This design was run with a modified .lib file in place of the original IHP SG13G2 PDK's. Gate delays, capacitances and power were changed (see the excerpt below), so these are not the results of the original IHP SG13G2. The PDK's .lef, .gds and wire RC files are unchanged.

<file path="src/rtl/ps2_host_tx.sv">
// Host-to-device PS/2 transmitter: request-to-send, LSB-first data with odd parity,
// device acknowledge check, and a watchdog on the device clock.
module ps2_host_tx #(
  parameter int INHIBIT_CYCLES = 5000,
  parameter int START_CYCLES   = 100,
  parameter int TIMEOUT_CYCLES = 750000
) (
  input  logic       clk,
  input  logic       clrn,
  input  logic [7:0] tx_data,
  input  logic       tx_valid,
  output logic       tx_ready,
  output logic       busy,
  output logic       done,
  output logic       ack_err,
  output logic       timeout_err,
  input  logic       ps2_clk_in,
  input  logic       ps2_data_in,
  output logic       ps2_clk_drive_low,
  output logic       ps2_data_drive_low
);

  localparam int CNT_MAX = (INHIBIT_CYCLES > START_CYCLES) ? INHIBIT_CYCLES : START_CYCLES;
  localparam int CNT_W   = $clog2(CNT_MAX + 1);
  localparam int WD_W    = $clog2(TIMEOUT_CYCLES + 1);
  localparam logic [CNT_W-1:0] INH_LAST   = CNT_W'(INHIBIT_CYCLES - 1);
  localparam logic [CNT_W-1:0] START_LAST = CNT_W'(START_CYCLES - 1);
  localparam logic [WD_W-1:0]  WD_LAST    = WD_W'(TIMEOUT_CYCLES - 1);

  typedef enum logic [2:0] {IDLE, INHIBIT, START, SEND, ACK, RELEASE} state_t;

  state_t           state_q, state_d;
  logic [9:0]       shift_q, shift_d;
  logic [CNT_W-1:0] cnt_q, cnt_d;
  logic [WD_W-1:0]  wdog_q, wdog_d;
  logic [3:0]       bit_cnt_q, bit_cnt_d;
  logic             clk_low_q, clk_low_d;
  logic             data_low_q, data_low_d;
  logic             done_q, done_d;
  logic             ack_err_q, ack_err_d;
  logic             timeout_err_q, timeout_err_d;

  logic clk_meta, clk_sync, clk_prev;
  logic data_meta, data_sync;
  logic fall;
  logic wd_expired;

  // Synchronizers reset to the idle-high bus level so no false edge follows reset.
  always_ff @(posedge clk or negedge clrn) begin
    if (!clrn) begin
      clk_meta  <= 1'b1;
      clk_sync  <= 1'b1;
      clk_prev  <= 1'b1;
      data_meta <= 1'b1;
      data_sync <= 1'b1;
    end else begin
      clk_meta  <= ps2_clk_in;
      clk_sync  <= clk_meta;
      clk_prev  <= clk_sync;
      data_meta <= ps2_data_in;
      data_sync <= data_meta;
    end
  end

  assign fall       = clk_prev & ~clk_sync;
  assign wd_expired = (wdog_q == WD_LAST);

  always_ff @(posedge clk or negedge clrn) begin
    if (!clrn) begin
      state_q       <= IDLE;
      shift_q       <= '0;
      cnt_q         <= '0;
      wdog_q        <= '0;
      bit_cnt_q     <= '0;
      clk_low_q     <= 1'b0;
      data_low_q    <= 1'b0;
      done_q        <= 1'b0;
      ack_err_q     <= 1'b0;
      timeout_err_q <= 1'b0;
    end else begin
      state_q       <= state_d;
      shift_q       <= shift_d;
      cnt_q         <= cnt_d;
      wdog_q        <= wdog_d;
      bit_cnt_q     <= bit_cnt_d;
      clk_low_q     <= clk_low_d;
      data_low_q    <= data_low_d;
      done_q        <= done_d;
      ack_err_q     <= ack_err_d;
      timeout_err_q <= timeout_err_d;
    end
  end

  always_comb begin
    state_d       = state_q;
    shift_d       = shift_q;
    cnt_d         = cnt_q;
    wdog_d        = wdog_q;
    bit_cnt_d     = bit_cnt_q;
    clk_low_d     = clk_low_q;
    data_low_d    = data_low_q;
    done_d        = 1'b0;
    ack_err_d     = 1'b0;
    timeout_err_d = 1'b0;

    case (state_q)
      IDLE: begin
        clk_low_d  = 1'b0;
        data_low_d = 1'b0;
        if (tx_valid) begin
          shift_d   = {1'b1, ~^tx_data, tx_data};
          cnt_d     = '0;
          clk_low_d = 1'b1;
          state_d   = INHIBIT;
        end
      end
      INHIBIT: begin
        if (cnt_q == INH_LAST) begin
          cnt_d      = '0;
          data_low_d = 1'b1;
          state_d    = START;
        end else begin
          cnt_d = cnt_q + 1'b1;
        end
      end
      START: begin
        if (cnt_q == START_LAST) begin
          cnt_d     = '0;
          clk_low_d = 1'b0;
          bit_cnt_d = '0;
          wdog_d    = '0;
          state_d   = SEND;
        end else begin
          cnt_d = cnt_q + 1'b1;
        end
      end
      SEND, ACK, RELEASE: begin
        wdog_d = wdog_q + 1'b1;
        if (state_q == SEND && fall) begin
          wdog_d     = '0;
          data_low_d = ~shift_q[0];
          shift_d    = {1'b0, shift_q[9:1]};
          bit_cnt_d  = bit_cnt_q + 1'b1;
          if (bit_cnt_q == 4'd9) state_d = ACK;
        end else if (state_q == ACK && fall) begin
          wdog_d = '0;
          if (!data_sync) begin
            state_d = RELEASE;
          end else begin
            ack_err_d  = 1'b1;
            clk_low_d  = 1'b0;
            data_low_d = 1'b0;
            state_d    = IDLE;
          end
        end else if (state_q == RELEASE && clk_sync && data_sync) begin
          wdog_d  = '0;
          done_d  = 1'b1;
          state_d = IDLE;
        end else if (wd_expired) begin
          // Device stopped clocking: give the bus back and abandon the frame.
          wdog_d        = '0;
          timeout_err_d = 1'b1;
          clk_low_d     = 1'b0;
          data_low_d    = 1'b0;
          state_d       = IDLE;
        end
      end
      default: state_d = IDLE;
    endcase
  end

  assign tx_ready           = (state_q == IDLE);
  assign busy               = (state_q != IDLE);
  assign done               = done_q;
  assign ack_err            = ack_err_q;
  assign timeout_err        = timeout_err_q;
  assign ps2_clk_drive_low  = clk_low_q;
  assign ps2_data_drive_low = data_low_q;

endmodule

</file>
<file path="config.mk">
export PLATFORM = ihp-sg13g2
export DESIGN_NAME = ps2_host_tx
export DESIGN_NICKNAME = d
export VERILOG_FILES = /design/src/rtl/ps2_host_tx.sv
export SDC_FILE = /design/constraint.sdc
export NUM_CORES = 1
export LEC_CHECK = 0
export BUFFER_PORTS_ARGS = -buffer_cell sg13g2_buf_2
export CAP_MARGIN = 20
export CORE_UTILIZATION = 50
export DETAILED_ROUTE_END_ITERATION = 10
export LIB_FILES = /design/modified/sg13g2_stdcell_typ_1p20V_25C.lib
export PLACE_DENSITY_LB_ADDON = 0.3
export SYNTH_ARGS = -nofsm -noshare
export SYNTH_HDL_FRONTEND = slang
export SYNTH_SLANG_ARGS = --single-unit
</file>
<file path="constraint.sdc">
create_clock -name clk -period 1.11 [get_ports clk]
set_input_delay 0 -clock clk [delete_from_list [all_inputs] [get_ports clk]]
set_output_delay 0 -clock clk [all_outputs]
set_load 0.02 [all_outputs]
</file>
<file path="ihp-sg13g2_excerpts/config.mk">
# Some lines of ihp-sg13g2/config.mk
# A value set with ?= is a default, which the design's own settings replace.
export DONT_USE_CELLS += \
sg13g2_lgcp_1 \
sg13g2_sighold \
sg13g2_slgcp_1 \
sg13g2_dfrbp_2
export CORE_MARGIN ?= 17.5
export PLACE_DENSITY ?= 0.65
export MIN_ROUTING_LAYER    ?= Metal2
export MAX_ROUTING_LAYER    ?= Metal5
</file>
<file path="ihp-sg13g2_excerpts/tech.lef">
# Some lines of ihp-sg13g2/lef/sg13g2_tech.lef
LAYER Metal1
  TYPE ROUTING ;
  DIRECTION HORIZONTAL ;
  PITCH 0.42 ;
  WIDTH 0.16 ;
END Metal1
LAYER Metal2
  TYPE ROUTING ;
  DIRECTION VERTICAL ;
  PITCH 0.48 ;
  WIDTH 0.20 ;
END Metal2
LAYER Metal3
  TYPE ROUTING ;
  DIRECTION HORIZONTAL ;
  PITCH 0.42 ;
  WIDTH 0.20 ;
END Metal3
LAYER Metal4
  TYPE ROUTING ;
  DIRECTION VERTICAL ;
  PITCH 0.48 ;
  WIDTH 0.20 ;
END Metal4
LAYER Metal5
  TYPE ROUTING ;
  DIRECTION HORIZONTAL ;
  PITCH 0.42 ;
  WIDTH 0.20 ;
END Metal5
# Some lines of ihp-sg13g2/lef/sg13g2_stdcell.lef
SITE CoreSite
  CLASS CORE ;
  SIZE 0.48 BY 3.78 ;
END CoreSite
</file>
<file path="ihp-sg13g2_excerpts/setRC.tcl">
# Some lines of ihp-sg13g2/setRC.tcl
# Resistance in kohm and capacitance in pF, per um of wire. Final timing uses extracted values instead.
set_layer_rc -layer Metal2 -resistance 2.53519E-03 -capacitance 1.69121E-04
set_layer_rc -layer Metal3 -resistance 1.54329E-03 -capacitance 1.82832E-04
set_layer_rc -layer Metal4 -resistance 6.31424E-04 -capacitance 1.66454E-04
set_layer_rc -layer Metal5 -resistance 6.84051E-04 -capacitance 8.57431E-05
set_wire_rc -signal -resistance 2.07259E-03 -capacitance 1.73072E-04
set_wire_rc -clock -resistance 2.48603E-03 -capacitance 1.44812E-04
</file>
<file path="ihp-sg13g2_excerpts/modified/cells.lib">
/* modified .lib: these are not the original PDK's values */
/* Excerpt of the modified library that the flow read. It holds, for a selection of cell families,
   the type with the most total area after synthesis of run 1. It also covers part of the worst
   setup path after synthesis of run 1. Some of that path's arcs have their delay table, with only
   the index points near the path's slews and loads. Further tables are examples, with their first
   few index points only. Other cells, attributes and tables are omitted. */
/* /design/modified/sg13g2_stdcell_typ_1p20V_25C.lib (modified) */
library (sg13g2_stdcell_typ_1p20V_25C) {
  delay_model : table_lookup;
  capacitive_load_unit (1,pf);
  leakage_power_unit : "1pW";
  time_unit : "1ns";
  voltage_unit : "1V";
  input_threshold_pct_fall : 50;
  input_threshold_pct_rise : 50;
  nom_voltage : 1.2;
  output_threshold_pct_fall : 50;
  output_threshold_pct_rise : 50;
  slew_lower_threshold_pct_fall : 20;
  slew_lower_threshold_pct_rise : 20;
  slew_upper_threshold_pct_fall : 80;
  slew_upper_threshold_pct_rise : 80;
  power_lut_template (POWER_7x7ds1) {
    variable_1 : input_transition_time;
    variable_2 : total_output_net_capacitance;
  }
  lu_table_template (TIMING_DELAY_7x7ds1) {
    variable_1 : input_net_transition;
    variable_2 : total_output_net_capacitance;
  }
  power_lut_template (passive_POWER_7x1ds1) {
    variable_1 : input_transition_time;
  }
  cell (sg13g2_a21oi_1) {
    area : 9.072;
    cell_leakage_power : 53.8042;
    pin (Y) {
      direction : "output";
      function : "!((A1*A2)+B1)";
      max_capacitance : 0.3;
      timing () {
        related_pin : "A1";
        timing_sense : negative_unate;
        timing_type : combinational;
        cell_rise (TIMING_DELAY_7x7ds1) {
          index_1 ("0.0186, 0.0966, 0.174");
          index_2 ("0.001, 0.0234, 0.039");
          values ( \
            "0.0262697, 0.100074, 0.150492", \
            "0.0406828, 0.118251, 0.168907", \
            "0.0485725, 0.133533, 0.184834" \
          );
        }
      }
      internal_power () {
        related_pin : "B1";
        rise_power (POWER_7x7ds1) {
          index_1 ("0.0186, 0.0966, 0.174");
          index_2 ("0.001, 0.0234");
          values ( \
            "0.00209454, 0.00251245", \
            "0.00203902, 0.00228001", \
            "0.00218285, 0.00220851" \
          );
        }
      }
    }
    pin (A1) {
      direction : "input";
      capacitance : 0.00364684;
    }
    pin (A2) {
      direction : "input";
      capacitance : 0.00368988;
    }
    pin (B1) {
      direction : "input";
      capacitance : 0.00348273;
    }
  }
  cell (sg13g2_and3_1) {
    area : 12.7008;
    cell_leakage_power : 133.462;
    pin (X) {
      direction : "output";
      function : "(A*B*C)";
      max_capacitance : 0.3;
      timing () {
        related_pin : "A";
        timing_sense : positive_unate;
        timing_type : combinational;
        cell_rise (TIMING_DELAY_7x7ds1) {
          index_1 ("0.0186, 0.0966, 0.174");
          index_2 ("0.001, 0.0234");
          values ( \
            "0.0611323, 0.112545", \
            "0.082756, 0.134516", \
            "0.0984973, 0.151301" \
          );
        }
      }
    }
    pin (A) {
      direction : "input";
      capacitance : 0.00291608;
    }
    pin (B) {
      direction : "input";
      capacitance : 0.00289157;
    }
    pin (C) {
      direction : "input";
      capacitance : 0.00290085;
    }
  }
  cell (sg13g2_buf_1) {
    area : 7.2576;
    cell_leakage_power : 79.4282;
    pin (X) {
      direction : "output";
      function : "A";
      max_capacitance : 0.3;
    }
    pin (A) {
      direction : "input";
      capacitance : 0.00271607;
    }
  }
  cell (sg13g2_buf_4) {
    area : 14.5152;
    pin (X) {
      direction : "output";
      function : "A";
      max_capacitance : 1.2;
      timing () {
        related_pin : "A";
        timing_sense : positive_unate;
        timing_type : combinational;
        cell_fall (TIMING_DELAY_7x7ds1) {
          index_1 ("0.0186, 0.0966");
          index_2 ("0.001, 0.0936");
          values ( \
            "0.0474579, 0.096251", \
            "0.0758823, 0.125442" \
          );
        }
      }
    }
    pin (A) {
      direction : "input";
      capacitance : 0.00444258;
    }
  }
  cell (sg13g2_dfrbpq_1) {
    area : 48.9888;
    cell_leakage_power : 377.782;
    pin (Q) {
      direction : "output";
      function : "IQ";
      max_capacitance : 0.3;
      timing () {
        related_pin : "CLK";
        timing_sense : non_unate;
        timing_type : rising_edge;
        cell_rise (TIMING_DELAY_7x7ds1) {
          index_1 ("0.0186, 0.0966");
          index_2 ("0.001, 0.0234, 0.039");
          values ( \
            "0.104729, 0.148443, 0.177464", \
            "0.129902, 0.174, 0.2031" \
          );
        }
      }
    }
    pin (CLK) {
      direction : "input";
      capacitance : 0.00318513;
      internal_power () {
        rise_power (passive_POWER_7x1ds1) {
          index_1 ("0.0186, 0.0966, 0.174");
          values ( \
            "0.00806416, 0.00778216, 0.00780144" \
          );
        }
      }
    }
    pin (D) {
      direction : "input";
      capacitance : 0.00163256;
    }
    pin (RESET_B) {
      direction : "input";
      capacitance : 0.00584966;
    }
    ff (IQ,IQN) {
      clear : "RESET_B'";
      clocked_on : "CLK";
      next_state : "D";
    }
  }
  cell (sg13g2_inv_1) {
    area : 5.4432;
    cell_leakage_power : 57.3329;
    pin (Y) {
      direction : "output";
      function : "!(A)";
      max_capacitance : 0.3;
      timing () {
        related_pin : "A";
        timing_sense : negative_unate;
        timing_type : combinational;
        cell_rise (TIMING_DELAY_7x7ds1) {
          index_1 ("0.0186, 0.0966, 0.174");
          index_2 ("0.001, 0.0234, 0.039");
          values ( \
            "0.0164518, 0.0679175, 0.10251", \
            "0.0318667, 0.101903, 0.137874", \
            "0.0395674, 0.128824, 0.16899" \
          );
        }
      }
    }
    pin (A) {
      direction : "input";
      capacitance : 0.00289612;
    }
  }
  cell (sg13g2_mux2_1) {
    area : 18.144;
    cell_leakage_power : 135.486;
    pin (X) {
      direction : "output";
      function : "(!S*A0)+(S*A1)";
      max_capacitance : 0.3;
      timing () {
        related_pin : "A0";
        timing_sense : positive_unate;
        timing_type : combinational;
        cell_rise (TIMING_DELAY_7x7ds1) {
          index_1 ("0.0186, 0.0966, 0.174");
          index_2 ("0.001, 0.0234, 0.039");
          values ( \
            "0.0567666, 0.107509, 0.139404", \
            "0.0822841, 0.133266, 0.16523", \
            "0.0996486, 0.151272, 0.183339" \
          );
        }
      }
      internal_power () {
        related_pin : "S";
        rise_power (POWER_7x7ds1) {
          index_1 ("0.0186, 0.0966");
          index_2 ("0.001, 0.0234");
          values ( \
            "0.00599067, 0.00624186", \
            "0.00593038, 0.00616884" \
          );
        }
      }
    }
    pin (A0) {
      direction : "input";
      capacitance : 0.0035591;
    }
    pin (A1) {
      direction : "input";
      capacitance : 0.0036923;
    }
    pin (S) {
      direction : "input";
      capacitance : 0.0064644;
    }
  }
  cell (sg13g2_nand3_1) {
    area : 9.072;
    cell_leakage_power : 49.6953;
    pin (Y) {
      direction : "output";
      function : "!(A*B*C)";
      max_capacitance : 0.3;
    }
    pin (A) {
      direction : "input";
      capacitance : 0.00388769;
    }
    pin (B) {
      direction : "input";
      capacitance : 0.00406281;
    }
    pin (C) {
      direction : "input";
      capacitance : 0.00402188;
    }
  }
  cell (sg13g2_nand4_1) {
    area : 10.8864;
    pin (Y) {
      direction : "output";
      function : "!(A*B*C*D)";
      max_capacitance : 0.3;
      timing () {
        related_pin : "B";
        timing_sense : negative_unate;
        timing_type : combinational;
        cell_fall (TIMING_DELAY_7x7ds1) {
          index_1 ("0.0186, 0.0966, 0.174");
          index_2 ("0.001, 0.0234, 0.039");
          values ( \
            "0.0697987, 0.244214, 0.364101", \
            "0.0951624, 0.2756, 0.396076", \
            "0.113225, 0.305363, 0.426724" \
          );
        }
      }
      timing () {
        related_pin : "D";
        timing_sense : negative_unate;
        timing_type : combinational;
        cell_rise (TIMING_DELAY_7x7ds1) {
          index_1 ("0.0966, 0.174");
          index_2 ("0.001, 0.0234");
          values ( \
            "0.0662269, 0.141078", \
            "0.085805, 0.176798" \
          );
        }
      }
    }
    pin (A) {
      direction : "input";
      capacitance : 0.00387589;
    }
    pin (B) {
      direction : "input";
      capacitance : 0.00406396;
    }
    pin (C) {
      direction : "input";
      capacitance : 0.00408924;
    }
    pin (D) {
      direction : "input";
      capacitance : 0.00404911;
    }
  }
  cell (sg13g2_nor2_1) {
    area : 7.2576;
    cell_leakage_power : 53.071;
    pin (Y) {
      direction : "output";
      function : "!(A+B)";
      max_capacitance : 0.3;
    }
    pin (A) {
      direction : "input";
      capacitance : 0.00428736;
    }
    pin (B) {
      direction : "input";
      capacitance : 0.00411587;
    }
  }
  cell (sg13g2_nor4_2) {
    area : 21.7728;
    pin (Y) {
      direction : "output";
      function : "!(A+B+C+D)";
      max_capacitance : 0.6;
      timing () {
        related_pin : "B";
        timing_sense : negative_unate;
        timing_type : combinational;
        cell_rise (TIMING_DELAY_7x7ds1) {
          index_1 ("0.0186, 0.0966, 0.174");
          index_2 ("0.001, 0.0468");
          values ( \
            "0.0915057, 0.32784", \
            "0.113324, 0.350801", \
            "0.127524, 0.369062" \
          );
        }
      }
    }
    pin (A) {
      direction : "input";
      capacitance : 0.00812002;
    }
    pin (B) {
      direction : "input";
      capacitance : 0.0080612;
    }
    pin (C) {
      direction : "input";
      capacitance : 0.0079976;
    }
    pin (D) {
      direction : "input";
      capacitance : 0.0078029;
    }
  }
  cell (sg13g2_o21ai_1) {
    area : 9.072;
    cell_leakage_power : 84.8488;
    pin (Y) {
      direction : "output";
      function : "!((A1+A2)*B1)";
      max_capacitance : 0.3;
      timing () {
        related_pin : "A1";
        timing_sense : negative_unate;
        timing_type : combinational;
        cell_rise (TIMING_DELAY_7x7ds1) {
          index_1 ("0.0186, 0.0966");
          index_2 ("0.001, 0.0234, 0.039");
          values ( \
            "0.0461206, 0.154303, 0.228379", \
            "0.0657903, 0.176662, 0.250934" \
          );
        }
      }
    }
    pin (A1) {
      direction : "input";
      capacitance : 0.00337155;
    }
    pin (A2) {
      direction : "input";
      capacitance : 0.0033406;
    }
    pin (B1) {
      direction : "input";
      capacitance : 0.00320963;
    }
  }
  cell (sg13g2_or2_1) {
    area : 9.072;
    cell_leakage_power : 80.4265;
    pin (X) {
      direction : "output";
      function : "(A+B)";
      max_capacitance : 0.3;
      timing () {
        related_pin : "A";
        timing_sense : positive_unate;
        timing_type : combinational;
        cell_rise (TIMING_DELAY_7x7ds1) {
          index_1 ("0.0186, 0.0966, 0.174");
          index_2 ("0.001, 0.0234");
          values ( \
            "0.038893, 0.0844153", \
            "0.064536, 0.110419", \
            "0.0810729, 0.127556" \
          );
        }
      }
    }
    pin (A) {
      direction : "input";
      capacitance : 0.00303656;
    }
    pin (B) {
      direction : "input";
      capacitance : 0.00282546;
    }
  }
  cell (sg13g2_xnor2_1) {
    area : 14.5152;
    cell_leakage_power : 89.5928;
    pin (Y) {
      direction : "output";
      function : "!(A^B)";
      max_capacitance : 0.3;
      timing () {
        related_pin : "A";
        timing_sense : non_unate;
        timing_type : combinational;
        cell_rise (TIMING_DELAY_7x7ds1) {
          index_1 ("0.0186, 0.0966");
          index_2 ("0.001, 0.0234, 0.039");
          values ( \
            "0.0456927, 0.156589, 0.232131", \
            "0.0688278, 0.18361, 0.259458" \
          );
        }
      }
    }
    pin (A) {
      direction : "input";
      capacitance : 0.00719589;
    }
    pin (B) {
      direction : "input";
      capacitance : 0.00651304;
    }
  }
}
</file>
The following results are with the modified .lib, not the original.
### Use of the excerpt's cells after synthesis of run 1

Instances and area
* dfrbpq_1: number 60, area 2939.3 µm²
* mux2_1: number 20, area 362.9 µm²
* a21oi_1: number 31, area 281.2 µm²
* nand3_1: number 31, area 281.2 µm²
* nor2_1: number 33, area 239.5 µm²
* nand4_1: number 20, area 217.7 µm²
* o21ai_1: number 24, area 217.7 µm²
* inv_1: number 29, area 157.9 µm²
* xnor2_1: number 10, area 145.2 µm²
* buf_1: number 13, area 94.3 µm²
* or2_1: number 8, area 72.6 µm²
* nor4_2: number 2, area 43.5 µm²
* and3_1: number 3, area 38.1 µm²
* buf_4: number 1, area 14.5 µm²
* other types (16): number 113, area 1111.9 µm²
* total: number 398, area 6217.6 µm²

### Slew, load and delay along the worst setup path after synthesis of run 1

Ideal clock, no wire load.

* kind: register to register
* launch clock arrival: 0.0000 ns

Arc by arc
* dfrbpq_1: arc CLK to Q, edges rise to rise, input slew 0.0000 ns, load capacitance 0.0295 pF, cell delay 0.1537 ns
* nand4_1: arc B to Y, edges rise to fall, input slew 0.0854 ns, load capacitance 0.0042 pF, cell delay 0.1176 ns
* buf_4: arc A to X, edges fall to fall, input slew 0.0891 ns, load capacitance 0.0371 pF, cell delay 0.0924 ns
* nor4_2: arc B to Y, edges fall to rise, input slew 0.0338 ns, load capacitance 0.0393 pF, cell delay 0.2937 ns
* nand4_1: arc D to Y, edges rise to fall, input slew 0.3317 ns, load capacitance 0.0039 pF, cell delay 0.1752 ns
* nand4_1: arc D to Y, edges fall to rise, input slew 0.0993 ns, load capacitance 0.0039 pF, cell delay 0.0768 ns
* nand3_1: arc A to Y, edges rise to fall, input slew 0.0541 ns, load capacitance 0.0016 pF, cell delay 0.0584 ns

* data arrival time: 0.9677 ns
* required time: 1.0252 ns
* path slack: 0.0575 ns

The following results are with the modified .lib, not the original.
==> qor.csv, run 1 <==
metric,value,unit
yosys.area_share.simple,0.278,
synth_area_leaders,"dfrbpq_1 47%, mux2_1 5.8%, a21oi_1 4.5%",
synth_xor_area_frac,0.0420,
r2r_start,wdog_q[3],
cpMostUsedCell,nand4_1,
drc,0,
cts_sinks,60,
wire_per_inst,21.6,um
taps,0,
crit_path_max_fanout,7,
ys.flop_type,dfrbpq_1,
ys.warnings.count,1,
insertion_delay,0.26,ns
syn_area,0.00622,mm^2
max_slew.worst_pin.slew,0.249,ns
synth_cell_types,30,
setup.worst_path.end,wdog_q[17],
synthMuxAreaShare,0.0584,
row_count,29,
core,0.0122,mm^2
yosysMostFrequentCell,dfrbpq_1,
routed_wl,10.5,mm
dieArea,0.0215,mm^2
setup_viol,0,
cp.required,1.29,ns
fmax,0.962,GHz
dr_total_vias,3059,
fillers,657,
ff_latch_area,0.00294,mm^2
multi_input_area,0.00297,mm^2
finalWorstSetupSlack,0.0706,ns
die_x,147,um
clockBufferDepth,2,
slowest_stage,nor4_1,
min_period_over_period,0.936,
antenna_found_initial,0,
cts_buffers,17,
critical_path_class,flop to flop,
synth_top_area_cell,dfrbpq_1,
initial_utilization,0.512,
yosysSeqAreaShare,0.473,
post-dp-hpwl,7.82,mm
area_growth,17.7,%
yosysTopAreaCellShare,0.473,
cts_tree,done,
ys_ff_latch,60,
firstDrtPassIters,4,
clkTransAtPathRegs,0.02,ns
io_buffers,19,
drt-initial-drc-count,188,
synth_comb_area_leader,simple AND/OR/NAND/NOR gates,
detail_route.vias_per_cell,6.27,
status,"complete, but fails checks",
pin_count,20,
crit_chain,nand4_1 -> buf_2 -> nor4_1 -> and3_1 -> nand4_1 -> nand3_1,
worst_r2r_endpoint,wdog_q[17],
final_max_slew_viol_count,0,
fin_skew,0.00285,ns
grt_pass1_vias,3054,
grt_pass1_wl,17.7,mm
end_kind,flop,
irDropWorstVdd,10500,uV
diodes,0,
drive_gt1_frac,0.125,
grt_usage,0.0713,
synth_compound_area_frac,0.0986,
rr_worst_depth,6,
gp_congestion,0.463,
grt_max_degree,17,
power.density,929,mW/mm^2
drv_fanout,1,
synthTopCellsByCount,"60 x dfrbpq_1, 33 x nor2_1, 32 x nand2_1",
violations,max-fanout violations,
gr-total-overflow,0,
p_leak,177,nW
hold_class,input pin to flop,
avgSynthCellArea,15.6,um^2
period_needed,1.04,ns
syn_nets,411,
arrival,1.22,ns
htree_levels,4,
place_ws,0.000681,ns
cts-root-buf,buf_4,
ant_nets,0,
die_h,147,um
synth_cells,398,
post-route-util,0.602,
cap_violations,0,
relSlewSlack,0.901,
cp-start-kind,flop,
slowest_delay,0.23,ns
hold_viol,0,
crit_start,wdog_q[3],
finalNetCount,499,
reg2reg_setup_slack,0.07,ns
==> placed cells by master (no fill, tap or decap), types with 9 or more instances in the layout <==
| master | n |
|---|---|
| mux2_1 | 20 |
| nand4_1 | 20 |
| nand2_1 | 31 |
| nor2b_1 | 9 |
| nor4_1 | 11 |
| dlygate4sd3_1 | 12 |
| a21oi_1 | 31 |
| dfrbpq_1 | 60 |
| nand3_1 | 31 |
| xnor2_1 | 10 |
| buf_2 | 38 |
| buf_8 | 17 |
| nor3_1 | 9 |
| inv_1 | 29 |
| o21ai_1 | 24 |
| buf_1 | 41 |
| nor2_1 | 33 |
| nand2b_1 | 12 |
==> logic make-up after synthesis <==
group	Yosys count
AO/OA/AOI/OAI	65
buffers and inverters	48
XOR/XNOR	18
AND/OR/NAND/NOR	187
flip-flops	60
multiplexers	20
==> flip-flops by register name, summed over array words and instances, names as in the netlist <==
| register | flops |
|---|---|
| data_meta | 1 |
| state_q | 3 |
| done | 1 |
| cnt_q | 13 |
| data_sync | 1 |
| shift_q | 10 |
| clk_prev | 1 |
| clk_meta | 1 |
| ps2_data_drive_low | 1 |
| bit_cnt_q | 4 |
| clk_sync | 1 |
| wdog_q | 20 |
| ack_err | 1 |
| ps2_clk_drive_low | 1 |
| timeout_err | 1 |
==> repair_timing <==
action | CTS | global route
setup endpoints to repair | 1 | 16
hold endpoints to repair | 17 | 0
setup buffers | 0 | 2
hold buffers | 12 | 0
gates resized for setup | 0 | 6
pin swaps | 1 | 1
cloned | 0 | 0
==> metrics by stage <==
stage          TNS, ns  total power, W  area [um^2]  instances  hold WS [ns]
2_1_floorplan        0         0.00442         6220        398        0.0363
3_3_place_gp         0         0.00503         6670        453        0.0788
3_5_place_dp         0         0.00510         6670        453        0.0800
4_1_cts              0         0.00682         7290        486        0.0765
5_1_grt        -0.0176         0.00723         7320        488        0.0789
6_report             0         0.00680         7320        488        0.0879
==> worst max-delay path, delay by kind of cell (launching register included) <==
kind,cells,cell delay (ns)
AND/OR/NAND/NOR,5,0.69
flip-flops,1,0.15
buffers and inverters,1,0.11
==> worst min-delay path by stage <==
stage                            from         to  depth (start not counted)
after floorplan            ps2_clk_in   clk_meta                          1
after global placement     ps2_clk_in   clk_meta                          2
after detailed placement  ps2_data_in  data_meta                          2
after CTS                 ps2_data_in  data_meta                          3
after global routing      ps2_data_in  data_meta                          3
final                     ps2_data_in  data_meta                          3
==> final cells by class <==
| class | instances | share of cell area |
|---|---|---|
| clock buffer | 21 | 0.0585 |
| inverter | 29 | 0.0216 |
| multi-input combinational | 290 | 0.406 |
| sequential | 60 | 0.401 |
| timing repair buffer | 88 | 0.113 |
==> where the power goes <==
part | switching [W] | internal [W]
registers | 0.000294 | 0.00261
logic | 0.00142 | 0.000819
clock network | 0.000688 | 0.000975
total | 0.00240 | 0.00440
==> layer usage <==
metal | share of wire | vias up | global-route usage | wire (um)
Metal1 | - | 1618 | - | -
Metal2 | 0.55 | 1362 | 0.185 | 5760
Metal3 | 0.42 | 79 | 0.108 | 4440
Metal4 | 0.032 | 0 | 0.00194 | 341
Metal5 | 0 | - | 0 | 0
(Power assumes the default switching activity.)
==> run 2, diff against run 1 <==
--- a/config.mk
+++ b/config.mk
@@ -9,6 +9,7 @@
 export CAP_MARGIN = 20
 export CORE_UTILIZATION = 50
 export DETAILED_ROUTE_END_ITERATION = 10
+export GPL_TIMING_DRIVEN = 0
 export LIB_FILES = /design/modified/sg13g2_stdcell_typ_1p20V_25C.lib
 export PLACE_DENSITY_LB_ADDON = 0.3
 export SYNTH_ARGS = -nofsm -noshare
The following results are with the modified .lib, not the original.
==> run 2 against run 1 <==
  * Sequential power hardly changed
  * Clock-buffer cell count did not move
  * The run still ends with max-fanout violations unresolved
  * Global-route usage increased by 0.76 points
  * Design area is 5.3% higher
==> qor.csv, run 2 (synthesis results as in run 1) <==
metric,value,unit,change
critical_path_class,flop to flop,,unchanged
cts_buffers,17,,unchanged
crit_chain,nand4_1 -> buf_4 -> buf_4 -> nor2_2 -> nand3_1 -> buf_2 -> a221oi_1 -> buf_2 -> mux2_1,,was nand4_1 -> buf_2 -> nor4_1 -> and3_1 -> nand4_1 -> nand3_1
ff_latch_area,0.00295,mm^2,was 0.00294 mm^2
wl_metal4,725,um,was 341 um
finalNetCount,517,,was 499
crit_family,buffers and inverters,,was simple AND/OR/NAND/NOR gates
cts-root-buf,buf_4,,unchanged
fin_skew,0.0131,ns,was 0.00285 ns
relSlewSlack,0.841,,was 0.901
routed_wl,12.2,mm,was 10.5 mm
gr-total-overflow,0,,unchanged
drv_fanout,1,,unchanged
antenna_found_initial,0,,unchanged
wl_metal3,5.05,mm,was 4.44 mm
cap_violations,0,,unchanged
dr_total_vias,3307,,was 3059
hold_class,input pin to flop,,unchanged
path_buf_inv,4,,was 1
cp-start-kind,flop,,unchanged
drive_gt1_frac,0.200,,was 0.125
multi_input_area,0.00308,mm^2,was 0.00297 mm^2
cp.required,1.29,ns,about the same
taps,0,,unchanged
grt_pass1_wl,19.5,mm,was 17.7 mm
finalSetupTns,0,ns,unchanged
gp_congestion,0.452,,was 0.463
r2r_start,wdog_q[2],,was wdog_q[3]
crit_path_max_fanout,8,,was 7
wl_metal2,6.40,mm,was 5.76 mm
ant_nets,0,,unchanged
arrival,1.26,ns,was 1.22 ns
io_buffers,19,,unchanged
grt_pass1_vias,3159,,was 3054
power.density,933,mW/mm^2,was 929 mW/mm^2
max_slew.worst_pin.slew,0.397,ns,was 0.249 ns
reg_top3,"wdog_q (20), cnt_q (13), shift_q (10)",,unchanged
status,"complete, but fails checks",,unchanged
clkTransAtPathRegs,0.02,ns,about the same
p_leak,172,nW,was 177 nW
insertion_delay,0.27,ns,was 0.26 ns
core,0.0122,mm^2,unchanged
period_needed,1.07,ns,was 1.04 ns
dieArea,0.0215,mm^2,unchanged
path_depth,9,,was 6
fmax,0.932,GHz,was 0.962 GHz
min_period_over_period,0.966,,was 0.936
detail_route.vias_per_cell,6.54,,was 6.27
drc,0,,unchanged
die_h,147,um,unchanged
violations,max-fanout violations,,unchanged
firstDrtPassIters,4,,unchanged
slowest_stage,dfrbpq_1,,was nor4_1
diodes,0,,unchanged
drt-initial-drc-count,290,,was 188
hold_viol,0,,unchanged
hold_depth,3,,unchanged
final_common_cell,dfrbpq_1,,unchanged
post-route-util,0.634,,was 0.602
grt_max_degree,17,,unchanged
worst_r2r_endpoint,state_q[1],,was wdog_q[17]
final_cell_mix,"56 x dfrbpq_1, 42 x buf_1, 41 x buf_2",,"was 60 x dfrbpq_1, 41 x buf_1, 38 x buf_2"
pin_count,20,,unchanged
initial_utilization,0.512,,unchanged
grt_usage,0.0790,,was 0.0713
post-dp-hpwl,8.49,mm,was 7.82 mm
top_register,wdog_q,,unchanged
wire_per_inst,24.1,um,was 21.6 um
largest_reg_flops,20,,unchanged
area_growth,23.9,%,was 17.7%
hold_start,ps2_data_in,,unchanged
slowest_delay,0.13,ns,was 0.23 ns
htree_levels,4,,unchanged
totalPowerFinal,0.00719,W,was 0.00680 W
cts_tree,done,,unchanged
rr_worst_depth,9,,was 6
clockBufferDepth,2,,unchanged
reg2reg_setup_slack,0.04,ns,was 0.07 ns
setup_viol,0,,unchanged
min_to,data_meta,,unchanged
fillers,618,,was 657
row_count,29,,unchanged
die_x,147,um,unchanged
cts_sinks,60,,unchanged
end_kind,flop,,unchanged
final_max_slew_viol_count,0,,unchanged
irDropWorstVdd,8630,uV,was 10500 uV
-- run 2: changes by cell type in the layout (fill, tap and decap cells not counted), sizes merged --
cell,change
buf,+18
-- run 2: worst max-delay path by stage --
| stage | start | to | slack, ns |
|---|---|---|---|
| after global placement | wdog_q[0] | wdog_q[17] | -0.09 |
| after floorplan | wdog_q[0] | wdog_q[17] | 0.06 |
| final | wdog_q[2] | state_q[1] | 0.04 |
| after detailed placement | state_q[2] | wdog_q[12] | -0.28 |
| after global routing | wdog_q[2] | state_q[1] | -0.02 |
| after CTS | state_q[2] | wdog_q[15] | 0.0004 |
-- run 2: metal layers --
| layer | vias to the layer above | part of all wire | GRT usage |
|---|---|---|---|
| Metal5 | - | 0.0023 | 0 |
| Metal4 | 2 | 0.059 | 0.00151 |
| Metal2 | 1498 | 0.52 | 0.209 |
| Metal1 | 1663 | - | - |
| Metal3 | 144 | 0.41 | 0.117 |
-- run 2: layout make-up --
class	instances	share of cell area
Clock buffer	21	0.0556
Multi-Input combinational cell	290	0.400
Buffer	19	0.0233
Inverter	29	0.0214
Sequential cell	60	0.382
Timing Repair Buffer	87	0.117
-- run 2: worst min-delay path: stages --
cell and delay, ns:
dlygate4sd3_1 0.26, buf_2 0.05, inv_1 0.02
-- run 2: timing repair --
| action | CTS | global route |
|---|---|---|
| setup endpoints to repair | 45 | 38 |
| pin swaps | 6 | 18 |
| setup buffers | 8 | 21 |
| resized for setup | 31 | 31 |
| hold endpoints to repair | 16 | 0 |
| hold buffers | 12 | 0 |
-- run 2: report_power, final --
| part | switching [W] | internal [W] |
|---|---|---|
| logic | 0.00162 | 0.00100 |
| clock network | 0.000695 | 0.000976 |
| registers | 0.000281 | 0.00262 |
| total | 0.00259 | 0.00459 |
-- run 2: per-stage QoR --
stage	setup slack, ns	area [um^2]	std cells	hold WS, ns
final	0.0373	7710	506	0.0859
after global routing	-0.0202	7710	506	0.0742
after CTS	0.000403	7390	485	0.0759
after detailed placement	-0.278	6590	444	0.0794
after global placement	-0.0869	6390	417	0.0794
after floorplan	0.0575	6220	398	0.0363
